File: config.mk
export PLATFORM = ihp-sg13g2
export DESIGN_NAME = memory_port_arbiter
export DESIGN_NICKNAME = d
export VERILOG_FILES = /design/src/rtl/memory_port_arbiter.sv
export SDC_FILE = /design/constraint.sdc
export NUM_CORES = 1
export LEC_CHECK = 0
export BUFFER_PORTS_ARGS = -buffer_cell sg13g2_buf_4
export CAP_MARGIN = 20
export CORE_UTILIZATION = 44
export CTS_CLUSTER_SIZE = 8
export DETAILED_ROUTE_END_ITERATION = 12
export PLACE_DENSITY = 0.86
export SYNTH_ARGS = -nofsm -noshare
export SYNTH_HDL_FRONTEND = slang
export SYNTH_SLANG_ARGS = --single-unit
export TNS_END_PERCENT = 50
File: constraint.sdc
create_clock -name i_clk -period 1.49 [get_ports i_clk]
set_input_delay 0.3725 -clock i_clk [delete_from_list [all_inputs] [get_ports i_clk]]
set_output_delay 0.3725 -clock i_clk [all_outputs]
set_load 0.005 [all_outputs]
File: src/rtl/memory_port_arbiter.sv
// memory_port_arbiter: round-robin sharing of one memory RW port among several requesters
module memory_port_arbiter #(
    parameter int REQUESTERS   = 4,
    parameter int DATAW        = 32,
    parameter int WORDW        = 1024,
    parameter int ADDRW        = $clog2(WORDW),
    parameter int READ_LATENCY = 1
) (
    input  logic                          i_clk,
    input  logic                          i_rst_n,
    input  logic [REQUESTERS-1:0]         i_req_valid,
    output logic [REQUESTERS-1:0]         o_req_ready,
    input  logic [REQUESTERS-1:0]         i_req_write,
    input  logic [REQUESTERS*ADDRW-1:0]   i_req_address,
    input  logic [REQUESTERS*DATAW-1:0]   i_req_data,
    input  logic [REQUESTERS*DATAW-1:0]   i_req_mask,
    output logic [REQUESTERS-1:0]         o_rsp_valid,
    output logic [DATAW-1:0]              o_rsp_data,
    output logic                          o_me,
    output logic                          o_we,
    output logic [ADDRW-1:0]              o_adr,
    output logic [DATAW-1:0]              o_d,
    output logic [DATAW-1:0]              o_wem,
    input  logic [DATAW-1:0]              i_q
);
    localparam int IW = $clog2(REQUESTERS);
    localparam int RL = READ_LATENCY;

    logic [IW-1:0] last_grant;
    logic [IW-1:0] grant;
    logic          grant_any;
    logic          hs;
    logic [RL:0]   tag_v;
    logic [IW-1:0] tag_id [RL+1];

    // search downward from the farthest candidate so the nearest valid one after last_grant wins
    always_comb begin
        grant     = last_grant;
        grant_any = 1'b0;
        for (int i = REQUESTERS; i >= 1; i--) begin
            if (i_req_valid[(int'(last_grant) + i) % REQUESTERS]) begin
                grant     = IW'((int'(last_grant) + i) % REQUESTERS);
                grant_any = 1'b1;
            end
        end
    end

    assign hs          = grant_any && i_rst_n;
    assign o_req_ready = hs ? {{(REQUESTERS-1){1'b0}}, 1'b1} << grant : '0;

    // register the granted request onto the memory port; fields hold when idle
    always_ff @(posedge i_clk or negedge i_rst_n) begin
        if (!i_rst_n) begin
            o_me       <= 1'b0;
            o_we       <= 1'b0;
            o_adr      <= '0;
            o_d        <= '0;
            o_wem      <= '0;
            last_grant <= IW'(REQUESTERS - 1);
        end else begin
            o_me <= hs;
            o_we <= hs && i_req_write[grant];
            if (hs) begin
                last_grant <= grant;
                o_adr      <= i_req_address[grant*ADDRW +: ADDRW];
                o_d        <= i_req_data[grant*DATAW +: DATAW];
                o_wem      <= i_req_mask[grant*DATAW +: DATAW];
            end
        end
    end

    // tag pipeline: stage 0 lines up with o_me, stage RL with valid memory read data
    always_ff @(posedge i_clk or negedge i_rst_n) begin
        if (!i_rst_n) begin
            tag_v <= '0;
            for (int i = 0; i <= RL; i++) tag_id[i] <= '0;
        end else begin
            tag_v     <= {tag_v[RL-1:0], hs && !i_req_write[grant]};
            tag_id[0] <= grant;
            for (int i = 1; i <= RL; i++) tag_id[i] <= tag_id[i-1];
        end
    end

    // capture read data when its tag reaches the end of the pipeline; data holds otherwise
    always_ff @(posedge i_clk or negedge i_rst_n) begin
        if (!i_rst_n) begin
            o_rsp_valid <= '0;
            o_rsp_data  <= '0;
        end else begin
            o_rsp_valid <= tag_v[RL] ? {{(REQUESTERS-1){1'b0}}, 1'b1} << tag_id[RL] : '0;
            if (tag_v[RL]) o_rsp_data <= i_q;
        end
    end
endmodule

==> impl_metrics.json, run 1 <==
{
  "path_delay_family": "buffers and inverters",
  "cts_tree": "done",
  "crit_path_top_delay_cell": "dfrbpq_2",
  "rows": 47,
  "grt_pass1_vias": 9939,
  "violations": "fanout limit, setup timing",
  "tapCellCount": 0,
  "path_cells": "buf_2, and2_1, or3_1, a21oi_2, buf_1, buf_2, nor3_2, buf_4",
  "grt_pass1_wl_um": 76100,
  "avgSynthCellArea_sq_um": 15.2,
  "path_clk_slew_ns": 0.02,
  "grt_max_degree": 17,
  "grtUsageTotal": 0.147,
  "yosysWarnings": 1,
  "wl_per_cell_um": 33.6,
  "cts_buffers": 49,
  "dieArea_sq_um": 46200,
  "fin_skew_ns": 0.0106,
  "root_buffer": "buf_8",
  "irDropWorstVdd_v": 0.0101,
  "synth.net_count": 1275,
  "ant_nets": 0,
  "wl_metal3_um": 23600,
  "syn_area_sq_um": 14200,
  "fmax_mhz": 591,
  "status": "finished, violations left",
  "drv_cap": 0,
  "antennaDiodeCount": 0,
  "post-dp-hpwl_um": 43600,
  "worstSetupStartpointType": "register",
  "overflow": 0,
  "arrival_ns": 1.32,
  "placedCellCount": 1515,
  "clock_sinks": 120,
  "cp_num_buf_inv": 4,
  "viasPerCell": 6.45,
  "wl_metal4_um": 3600,
  "gp_congestion": 0.648,
  "core_area_sq_um": 31900,
  "fin_ws_ns": -0.201,
  "slew_viol_final": 0,
  "htreeDepth": 5,
  "port_buffers": 453,
  "drtIter0Drc": 1057,
  "power.leakage_nw": 784,
  "critPathMaxFanout": 5,
  "die_width_um": 215,
  "crit_top_cell": "buf_2",
  "drive_above_1_share": 0.375,
  "routed_wirelength_um": 53300,
  "clkLatencyLatePin_ns": 0.37,
  "clk_path_buf_depth": 3,
  "max-slew-margin-rel": 0.885,
  "min_path_type": "register to register",
  "ys_seq_area_frac": 0.413,
  "setup_tns_ns": -0.700,
  "fin_crit_sh": 1.14,
  "ys_ff_latch": 120,
  "hold-worst-slack_ns": 0.189,
  "synth_ff_type": "dfrbpq_1",
  "p_per_area_nw_per_um2": 697,
  "synth_cell_types": 27,
  "drv_fanout": 1,
  "crit_path_end_kind": "output port",
  "drt_pass1_iterations": 5,
  "yosys.area.top_type": "dfrbpq_1",
  "finalSetupViolations": 4,
  "rsz0062_at_grt": "yes",
  "dp_worst_setup_slack_ns": -0.140,
  "syn_inst": 937,
  "worst_slew_pin_slew_ns": 0.288,
  "fin_cells": 1585,
  "path_class": "register to output port",
  "required_ns": 1.12,
  "die_y_um": 215,
  "hold_viol_final": 0,
  "final_util": 0.740,
  "pin_count": 454,
  "antenna_found_initial": 0,
  "start_util": 0.447,
  "drcViolationCount": 0,
  "cpPeakStageDelay_ns": 0.21,
  "synth.area.top_cells": "dfrbpq_1, a22oi_1, o21ai_1",
  "layout.nets": 1917,
  "final.min_clock_period_ns": 1.69,
  "syn_to_final_growth_pct": 65.7,
  "wl_metal2_um": 25900,
  "vias": 10230,
  "yosysTopAreaCellShare": 0.413
}
power breakdown:
| part | switching [mW] | total, mW | internal (mW) |
|---|---|---|---|
| combinational | 2.56 | 5.66 | 3.10 |
| clock | 1.33 | 4.52 | 3.19 |
| sequential | 0.455 | 6.26 | 5.81 |
| total | 4.34 | 16.4 | 12.1 |
logic make-up (layout without fill, tap and decap cells):
logic type | count (synthesis) | in the layout | share of synthesized area
simple gates | 216 | 216 | 0.160
buf+inv | 234 | 882 | 0.137
flops | 120 | 120 | 0.413
mux | 35 | 35 | 0.0474
compound gates | 332 | 332 | 0.243
registers in the layout, summed over array words and instances (netlist names):
signal       count
o_adr           10
o_we             1
tag_id           4
o_wem           32
o_rsp_valid      4
o_me             1
last_grant       2
o_rsp_data      32
o_d             32
tag_v            2
layout make-up:
| cell class | count | area, sq um |
|---|---|---|
| Fill cell | 1331 | 8280 |
| Clock buffer | 49 | 1500 |
| Sequential cell | 120 | 5880 |
| Inverter | 126 | 691 |
| Multi-Input combinational cell | 583 | 6440 |
| Clock inverter | 8 | 43.5 |
| Timing Repair Buffer | 699 | 9040 |
timing repair:
action	CTS	global route
hold buffers	0	0
resized for setup	6	16
pin swaps	4	5
setup endpoints to repair	5	15
setup buffers	3	11
layout by cell type, fill, tap and decap left out, types with 3 or more instances in the layout:
master and count:
buf_8 64, buf_4 463, a22oi_1 103, nand3_1 3, dfrbpq_1 118, buf_1 168, inv_2 3, a221oi_1 47
inv_1 131, buf_16 17, mux2_1 33, and2_1 33, nor2_1 3, buf_2 36, nand2_1 4, and3_1 47
nor3_2 3, o21ai_1 107, nand4_1 82, a21oi_1 74, nor2b_1 30
synth_stat cells, types with 2 or more instances:
master,instances
and3_1,47
inv_1,124
and2_1,34
a221oi_1,47
nor2_1,3
nor2b_1,32
mux4_1,2
dfrbpq_1,120
inv_2,2
nor2_2,2
buf_1,32
a21oi_1,74
buf_2,39
nor3_1,3
buf_4,21
nand2_1,5
o21ai_1,107
mux2_1,33
buf_8,16
or2_1,2
a22oi_1,103
nand4_1,82
nand3_1,3
routing by layer:
metal,global-route usage,vias up,part of all wire
Metal4,0.00611,20,0.068
Metal3,0.231,592,0.44
Metal5,0,-,0.0034
Metal1,-,4824,-
Metal2,0.365,4794,0.49
path summary, 6_finish.rpt:
| path | start | to | slack, ns | cells after the start |
|---|---|---|---|---|
| setup / recovery | last_grant[0]$_DFFE_PN1P_ | o_req_ready[1] | -0.20 | 8 |
| max in group asynchronous | i_rst_n | o_d[24]$_DFFE_PN0P_ | 0.68 | 3 |
| hold / removal | tag_v[0]$_DFF_PN0_ | tag_v[1]$_DFF_PN0_ | 0.19 | 0 |
| hold reg to reg | tag_v[0]$_DFF_PN0_ | tag_v[1]$_DFF_PN0_ | 0.19 | 0 |
| setup reg to reg | last_grant[0]$_DFFE_PN1P_ | o_wem[28]$_DFFE_PN0P_ | 0.06 | 11 |
| min in group asynchronous | i_rst_n | o_d[15]$_DFFE_PN0P_ | 0.34 | 2 |
metrics by stage:
step	cell area [sq um]	power (mW)
after floorplan	14300	8.55
after global placement	21900	11.5
after detailed placement	21900	11.7
after CTS	23500	16.3
after global routing	23600	17.1
final	23600	16.4
Note: power is estimated with default switching activity, not from simulation.
==> inputs of run 2 (changes only) <==
Settings changed: ABC_AREA set to 1, CORE_UTILIZATION 44 to 43, PLACE_DENSITY 0.86 to 0.85.
==> run 2 against run 1 <==
The flow still finishes with violations (fanout limit, setup timing). Critical endpoint unchanged. Global-route usage fell by 0.19 points. Synthesized cell count down 4.1%. Non-clock buffer count down 39. Critical path type unchanged. Worst setup slack got worse by 0.17 ns. Highest routed layer unchanged.
==> impl_metrics.json, run 2 <==
{
  "antenna_found_initial": 0,
  "grtUsageTotal": 0.145,
  "fmax_mhz": 537,
  "drive_above_1_share": 0.522,
  "hold-worst-slack_ns": 0.187,
  "top_regs": "o_d: 32 flops, o_rsp_data: 32 flops, o_wem: 32 flops",
  "pin_count": 454,
  "fin_ws_ns": -0.372,
  "regArea_sq_um": 5880,
  "syn_area_sq_um": 13800,
  "port_buffers": 453,
  "fin_skew_ns": 0.0181,
  "yosys-top-cells-count": "nand3_1, dfrbpq_1, nor2b_1",
  "crit_path_end_kind": "output port",
  "viasPerCell": 5.85,
  "layout.nets": 1876,
  "nFillCells": 1198,
  "required_ns": 1.12,
  "start_util": 0.444,
  "grt_max_degree": 17,
  "setup_tns_ns": -17.34,
  "rsz0062_at_grt": "yes",
  "mostFrequentLayoutCells": "buf_4, nand3_1, dfrbpq_1",
  "cts_buffers": 49,
  "synth.area.top_cells": "dfrbpq_1, nand3_1, nor2b_1",
  "die_width_um": 214,
  "avgSynthCellArea_sq_um": 15.3,
  "cts_hold_buf": 0,
  "yosysTopAreaCellShare": 0.427,
  "ys_ff_latch": 120,
  "cp-startpoint": "last_grant[0]$_DFFE_PN1P_",
  "rows": 46,
  "core_area_sq_um": 31000,
  "synth.net_count": 1237,
  "yosys.area.top_type": "dfrbpq_1",
  "path_clk_slew_ns": 0.02,
  "clkLatencyLatePin_ns": 0.38,
  "gp_congestion": 0.615,
  "yosysMostFrequentCell": "nand3_1",
  "wl_per_cell_um": 33.5,
  "vias": 9027,
  "ys_seq_area_frac": 0.427,
  "die_y_um": 214,
  "final.min_clock_period_ns": 1.86,
  "final_util": 0.780,
  "clk_path_buf_depth": 3,
  "worstSetupStartpointType": "register",
  "dieArea_sq_um": 45800,
  "overflow": 0,
  "worstHoldStart": "tag_id[3]$_DFF_PN0_",
  "slew_viol_final": 0,
  "clock_sinks": 120,
  "hold_viol_final": 0,
  "root_buffer": "buf_8",
  "status": "finished, violations left",
  "max-slew-margin-rel": 0.892,
  "tapCellCount": 0,
  "min_path_type": "register to register",
  "fin_crit_sh": 1.25,
  "ant_nets": 0,
  "arrival_ns": 1.49,
  "routed_wirelength_um": 51700,
  "drv_fanout": 1,
  "drcViolationCount": 0,
  "syn_to_final_growth_pct": 75.8,
  "synth_cell_types": 25,
  "grt_pass1_wl_um": 74000,
  "drv_cap": 0,
  "multi_input_area_sq_um": 7130,
  "worst_slew_pin_slew_ns": 0.272,
  "finalSetupViolations": 80,
  "yosysWarnings": 1,
  "synth_ff_type": "dfrbpq_1",
  "antennaDiodeCount": 0,
  "violations": "fanout limit, setup timing",
  "reg2reg_from": "last_grant[0]$_DFFE_PN1P_",
  "post-dp-hpwl_um": 39700,
  "grt_pass1_vias": 9192,
  "place_area_sq_um": 21400,
  "cts_tree": "done",
  "syn_inst": 899,
  "htreeDepth": 5,
  "critPathMaxFanout": 6,
  "layout_commonest_cell": "buf_4",
  "drt_pass1_iterations": 5,
  "postLayoutCellArea_sq_um": 24200,
  "path_class": "register to output port",
  "drtIter0Drc": 661
}
-- run 2: metal layers --
metal | global-route usage | routed length (um) | share of wire
Metal2 | 0.370 | 26900 | 0.52
Metal3 | 0.218 | 21800 | 0.42
Metal4 | 0.00791 | 2910 | 0.056
Metal5 | 0 | 129 | 0.0025
-- run 2: worst paths after layout --
check                                       endpoint  slack, ns  depth (start not counted)
setup / recovery                      o_req_ready[1]      -0.37                         11
hold / removal                   tag_id[1]$_DFF_PN0_       0.19                          0
setup reg to reg               o_wem[15]$_DFFE_PN0P_      -0.27                         17
hold reg to reg                  tag_id[1]$_DFF_PN0_       0.19                          0
max in group asynchronous  o_rsp_data[5]$_DFFE_PN0P_       0.56                          4
min in group asynchronous         o_d[1]$_DFFE_PN0P_       0.34                          2
-- run 2: worst max-delay path, stage by stage (launching register included) --
cell      delay, ns
dfrbpq_2       0.22
buf_8          0.10
xnor2_1        0.13
buf_1          0.11
nand2_2        0.05
nand2_2        0.04
nand2_2        0.05
nand3_1        0.06
nand2_2        0.11
buf_8          0.11
nor2_2         0.05
buf_4          0.10
-- run 2: cell type report --
cell class              count  share of cell area
clock buffers              49              0.0621
clock inverters             8             0.00180
inverters                  14             0.00450
multi-input cells         693               0.294
flip-flops and latches    120               0.243
repair buffers            660               0.394
-- run 2: logic make-up (layout without fill, tap and decap cells) --
kind of cell,count (synthesis),in the layout,share of synthesized area
AND/OR/NAND/NOR,580,580,0.382
XOR/XNOR,2,2,0.00211
buffers and inverters,86,731,0.0832
multiplexers,32,32,0.0421
flip-flops,120,120,0.427
AO/OA/AOI/OAI,79,79,0.0643
-- run 2: metrics by stage --
| stage | cells | setup WS [ns] |
|---|---|---|
| floorplan | 899 | 0.0188 |
| global placement | 1458 | -0.244 |
| detailed placement | 1460 | -0.297 |
| CTS | 1537 | -0.333 |
| global route | 1544 | -0.464 |
| finish | 1544 | -0.372 |
-- run 2: repair_timing --
item                       in CTS  in global routing
setup buffers                  20                 11
setup endpoints to repair      80                 80
pin swaps                       9                 17
resized for setup             108                 71
Power of run 2 is not shown: default switching activity piles up to over one toggle a cycle in this logic, so the estimate is an artifact.
==> inputs of run 3 (changes only) <==
Settings changed: CAP_MARGIN 20 to not set, CORE_UTILIZATION 43 to 44, CTS_BUF_LIST set to sg13g2_buf_4, PLACE_DENSITY 0.85 to 0.86.
==> run 3 against run 2 <==
The flow still finishes with violations (fanout limit, setup timing). Wire length is 0.68% higher. Utilization fell by 1.7 points. Critical path depth did not move. Clock-buffer cell count stayed put. Critical endpoint unchanged. Critical path type unchanged. Die area fell by 1.9%. First-iteration DRC count rose by 17%. Non-clock buffer count rose by 5. Sequential share of layout area grew 0.80 points. Global-route usage rose by 0.32 points. Register-to-register slack better by 0.02 ns. Clock skew is 0.0028 ns higher.
==> impl_metrics.json, run 3 (synthesized netlist as in run 2, its figures left out) <==
{
  "path_clk_slew_ns": 0.05,
  "die_y_um": 212,
  "final.min_clock_period_ns": 1.88,
  "overflow": 0,
  "start_util": 0.449,
  "root_buffer": "buf_4",
  "fin_ws_ns": -0.394,
  "syn_to_final_growth_pct": 70.2,
  "die_width_um": 212,
  "r2r_slack_ns": -0.25,
  "layout_commonest_cell": "buf_4",
  "fmax_mhz": 531,
  "status": "finished, violations left",
  "drtIter0Drc": 775,
  "path_class": "register to output port",
  "top_regs": "o_d: 32 flops, o_rsp_data: 32 flops, o_wem: 32 flops",
  "mostFrequentLayoutCells": "buf_4, nand3_1, dfrbpq_1",
  "cts_buffers": 49,
  "crit_top_cell": "buf_8",
  "rr_endpoint": "o_wem[23]$_DFFE_PN0P_",
  "path_cells": "buf_8, xnor2_1, nor2_2, nor2_2, nand2_2, nand3_1, nand2_2, buf_8, buf_8, nor2_2, buf_8",
  "hold_viol_final": 0,
  "tapCellCount": 0,
  "slew_viol_final": 0,
  "rows": 46,
  "core_area_sq_um": 30700,
  "arrival_ns": 1.51,
  "pin_count": 454,
  "required_ns": 1.12,
  "dieArea_sq_um": 44900,
  "max-slew-margin-rel": 0.900,
  "fin_skew_ns": 0.0208,
  "port_buffers": 453,
  "fin_crit_sh": 1.26,
  "grt_max_degree": 17,
  "vias": 9250,
  "crit_path_top_delay_cell": "dfrbpq_2",
  "routed_wirelength_um": 52100,
  "cpPeakStageDelay_ns": 0.20,
  "reg2reg_from": "last_grant[0]$_DFFE_PN1P_",
  "nFillCells": 1231,
  "grt_pass1_vias": 9128,
  "antennaDiodeCount": 0,
  "drive_above_1_share": 0.502,
  "drcViolationCount": 0,
  "post-dp-hpwl_um": 40700,
  "drt_pass1_iterations": 5,
  "multi_input_area_sq_um": 6970,
  "worstSetupStartpointType": "register",
  "clkLatencyLatePin_ns": 0.40,
  "min_path_type": "input port to register",
  "wl_per_cell_um": 33.6,
  "drv_cap": 0,
  "crit_path_end": "o_req_ready[1]",
  "gp_congestion": 0.614,
  "grtUsageTotal": 0.148,
  "cts_tree": "done",
  "clk_path_buf_depth": 3,
  "rsz0062_at_grt": "yes",
  "crit_path_end_kind": "output port",
  "setup_tns_ns": -13.27,
  "finalSetupViolations": 80,
  "viasPerCell": 5.97,
  "violations": "fanout limit, setup timing",
  "drv_fanout": 1,
  "grt_pass1_wl_um": 73800,
  "htreeDepth": 5,
  "worst_slew_pin_slew_ns": 0.250,
  "cp-startpoint": "last_grant[0]$_DFFE_PN1P_",
  "layout.nets": 1881,
  "regArea_sq_um": 5880,
  "ant_nets": 0,
  "antenna_found_initial": 0,
  "rr_worst_depth": 17,
  "clock_sinks": 120,
  "critPathMaxFanout": 8
}
==> run 3: worst max-delay path: cells and delay by family (launching register included) <==
| family | cells | cell delay (ns) |
|---|---|---|
| simple gates | 6 | 0.44 |
| flops | 1 | 0.20 |
| xor+xnor | 1 | 0.14 |
| buf+inv | 4 | 0.35 |
==> run 3: how the worst min path moves through the flow <==
| stage | from | endpoint | slack, ns | depth (start not counted) |
|---|---|---|---|---|
| 6_report | i_q[23] | o_rsp_data[23]$_DFFE_PN0P_ | 0.17 | 2 |
| 5_1_grt | i_q[23] | o_rsp_data[23]$_DFFE_PN0P_ | 0.12 | 2 |
| 4_1_cts | i_q[23] | o_rsp_data[23]$_DFFE_PN0P_ | 0.16 | 2 |
| 3_5_place_dp | tag_v[0]$_DFF_PN0_ | tag_v[1]$_DFF_PN0_ | 0.19 | 0 |
| 3_3_place_gp | tag_id[3]$_DFF_PN0_ | tag_id[1]$_DFF_PN0_ | 0.18 | 0 |
| 2_1_floorplan | tag_id[2]$_DFF_PN0_ | tag_id[0]$_DFF_PN0_ | 0.18 | 0 |
==> run 3: metal layers <==
| metal | up-vias | GRT usage | routed length [um] |
|---|---|---|---|
| Metal5 | - | 0 | 148 |
| Metal4 | 14 | 0.0110 | 2790 |
| Metal3 | 431 | 0.218 | 21700 |
| Metal2 | 4402 | 0.383 | 27400 |
| Metal1 | 4403 | - | - |
==> run 3: layout make-up <==
cell class | instances | area share
Sequential cell | 120 | 0.251
Inverter | 14 | 0.00464
Multi-Input combinational cell | 693 | 0.297
Timing Repair Buffer | 665 | 0.415
Clock inverter | 8 | 0.00186
Clock buffer | 49 | 0.0303
==> run 3: stage by stage <==
step	utilization	instance area, sq um	worst slack (ns)	hold WS, ns	instances
global route	0.763	23400	-0.504	0.123	1549
detailed placement	0.704	21600	-0.332	0.186	1467
finish	0.763	23400	-0.394	0.168	1549
floorplan	-	13800	0.0188	0.184	899
CTS	0.756	23200	-0.362	0.155	1544
global placement	0.704	21600	-0.153	0.184	1464
==> run 3: timing repair <==
action                                  CTS  global route
pin swaps                                23            13
cloned                                    0             0
hold buffers                              0             0
gates resized for setup                 101            29
setup buffers                            31             7
endpoints found under the setup margin   70            80
Power of run 3 is left out for the same reason.
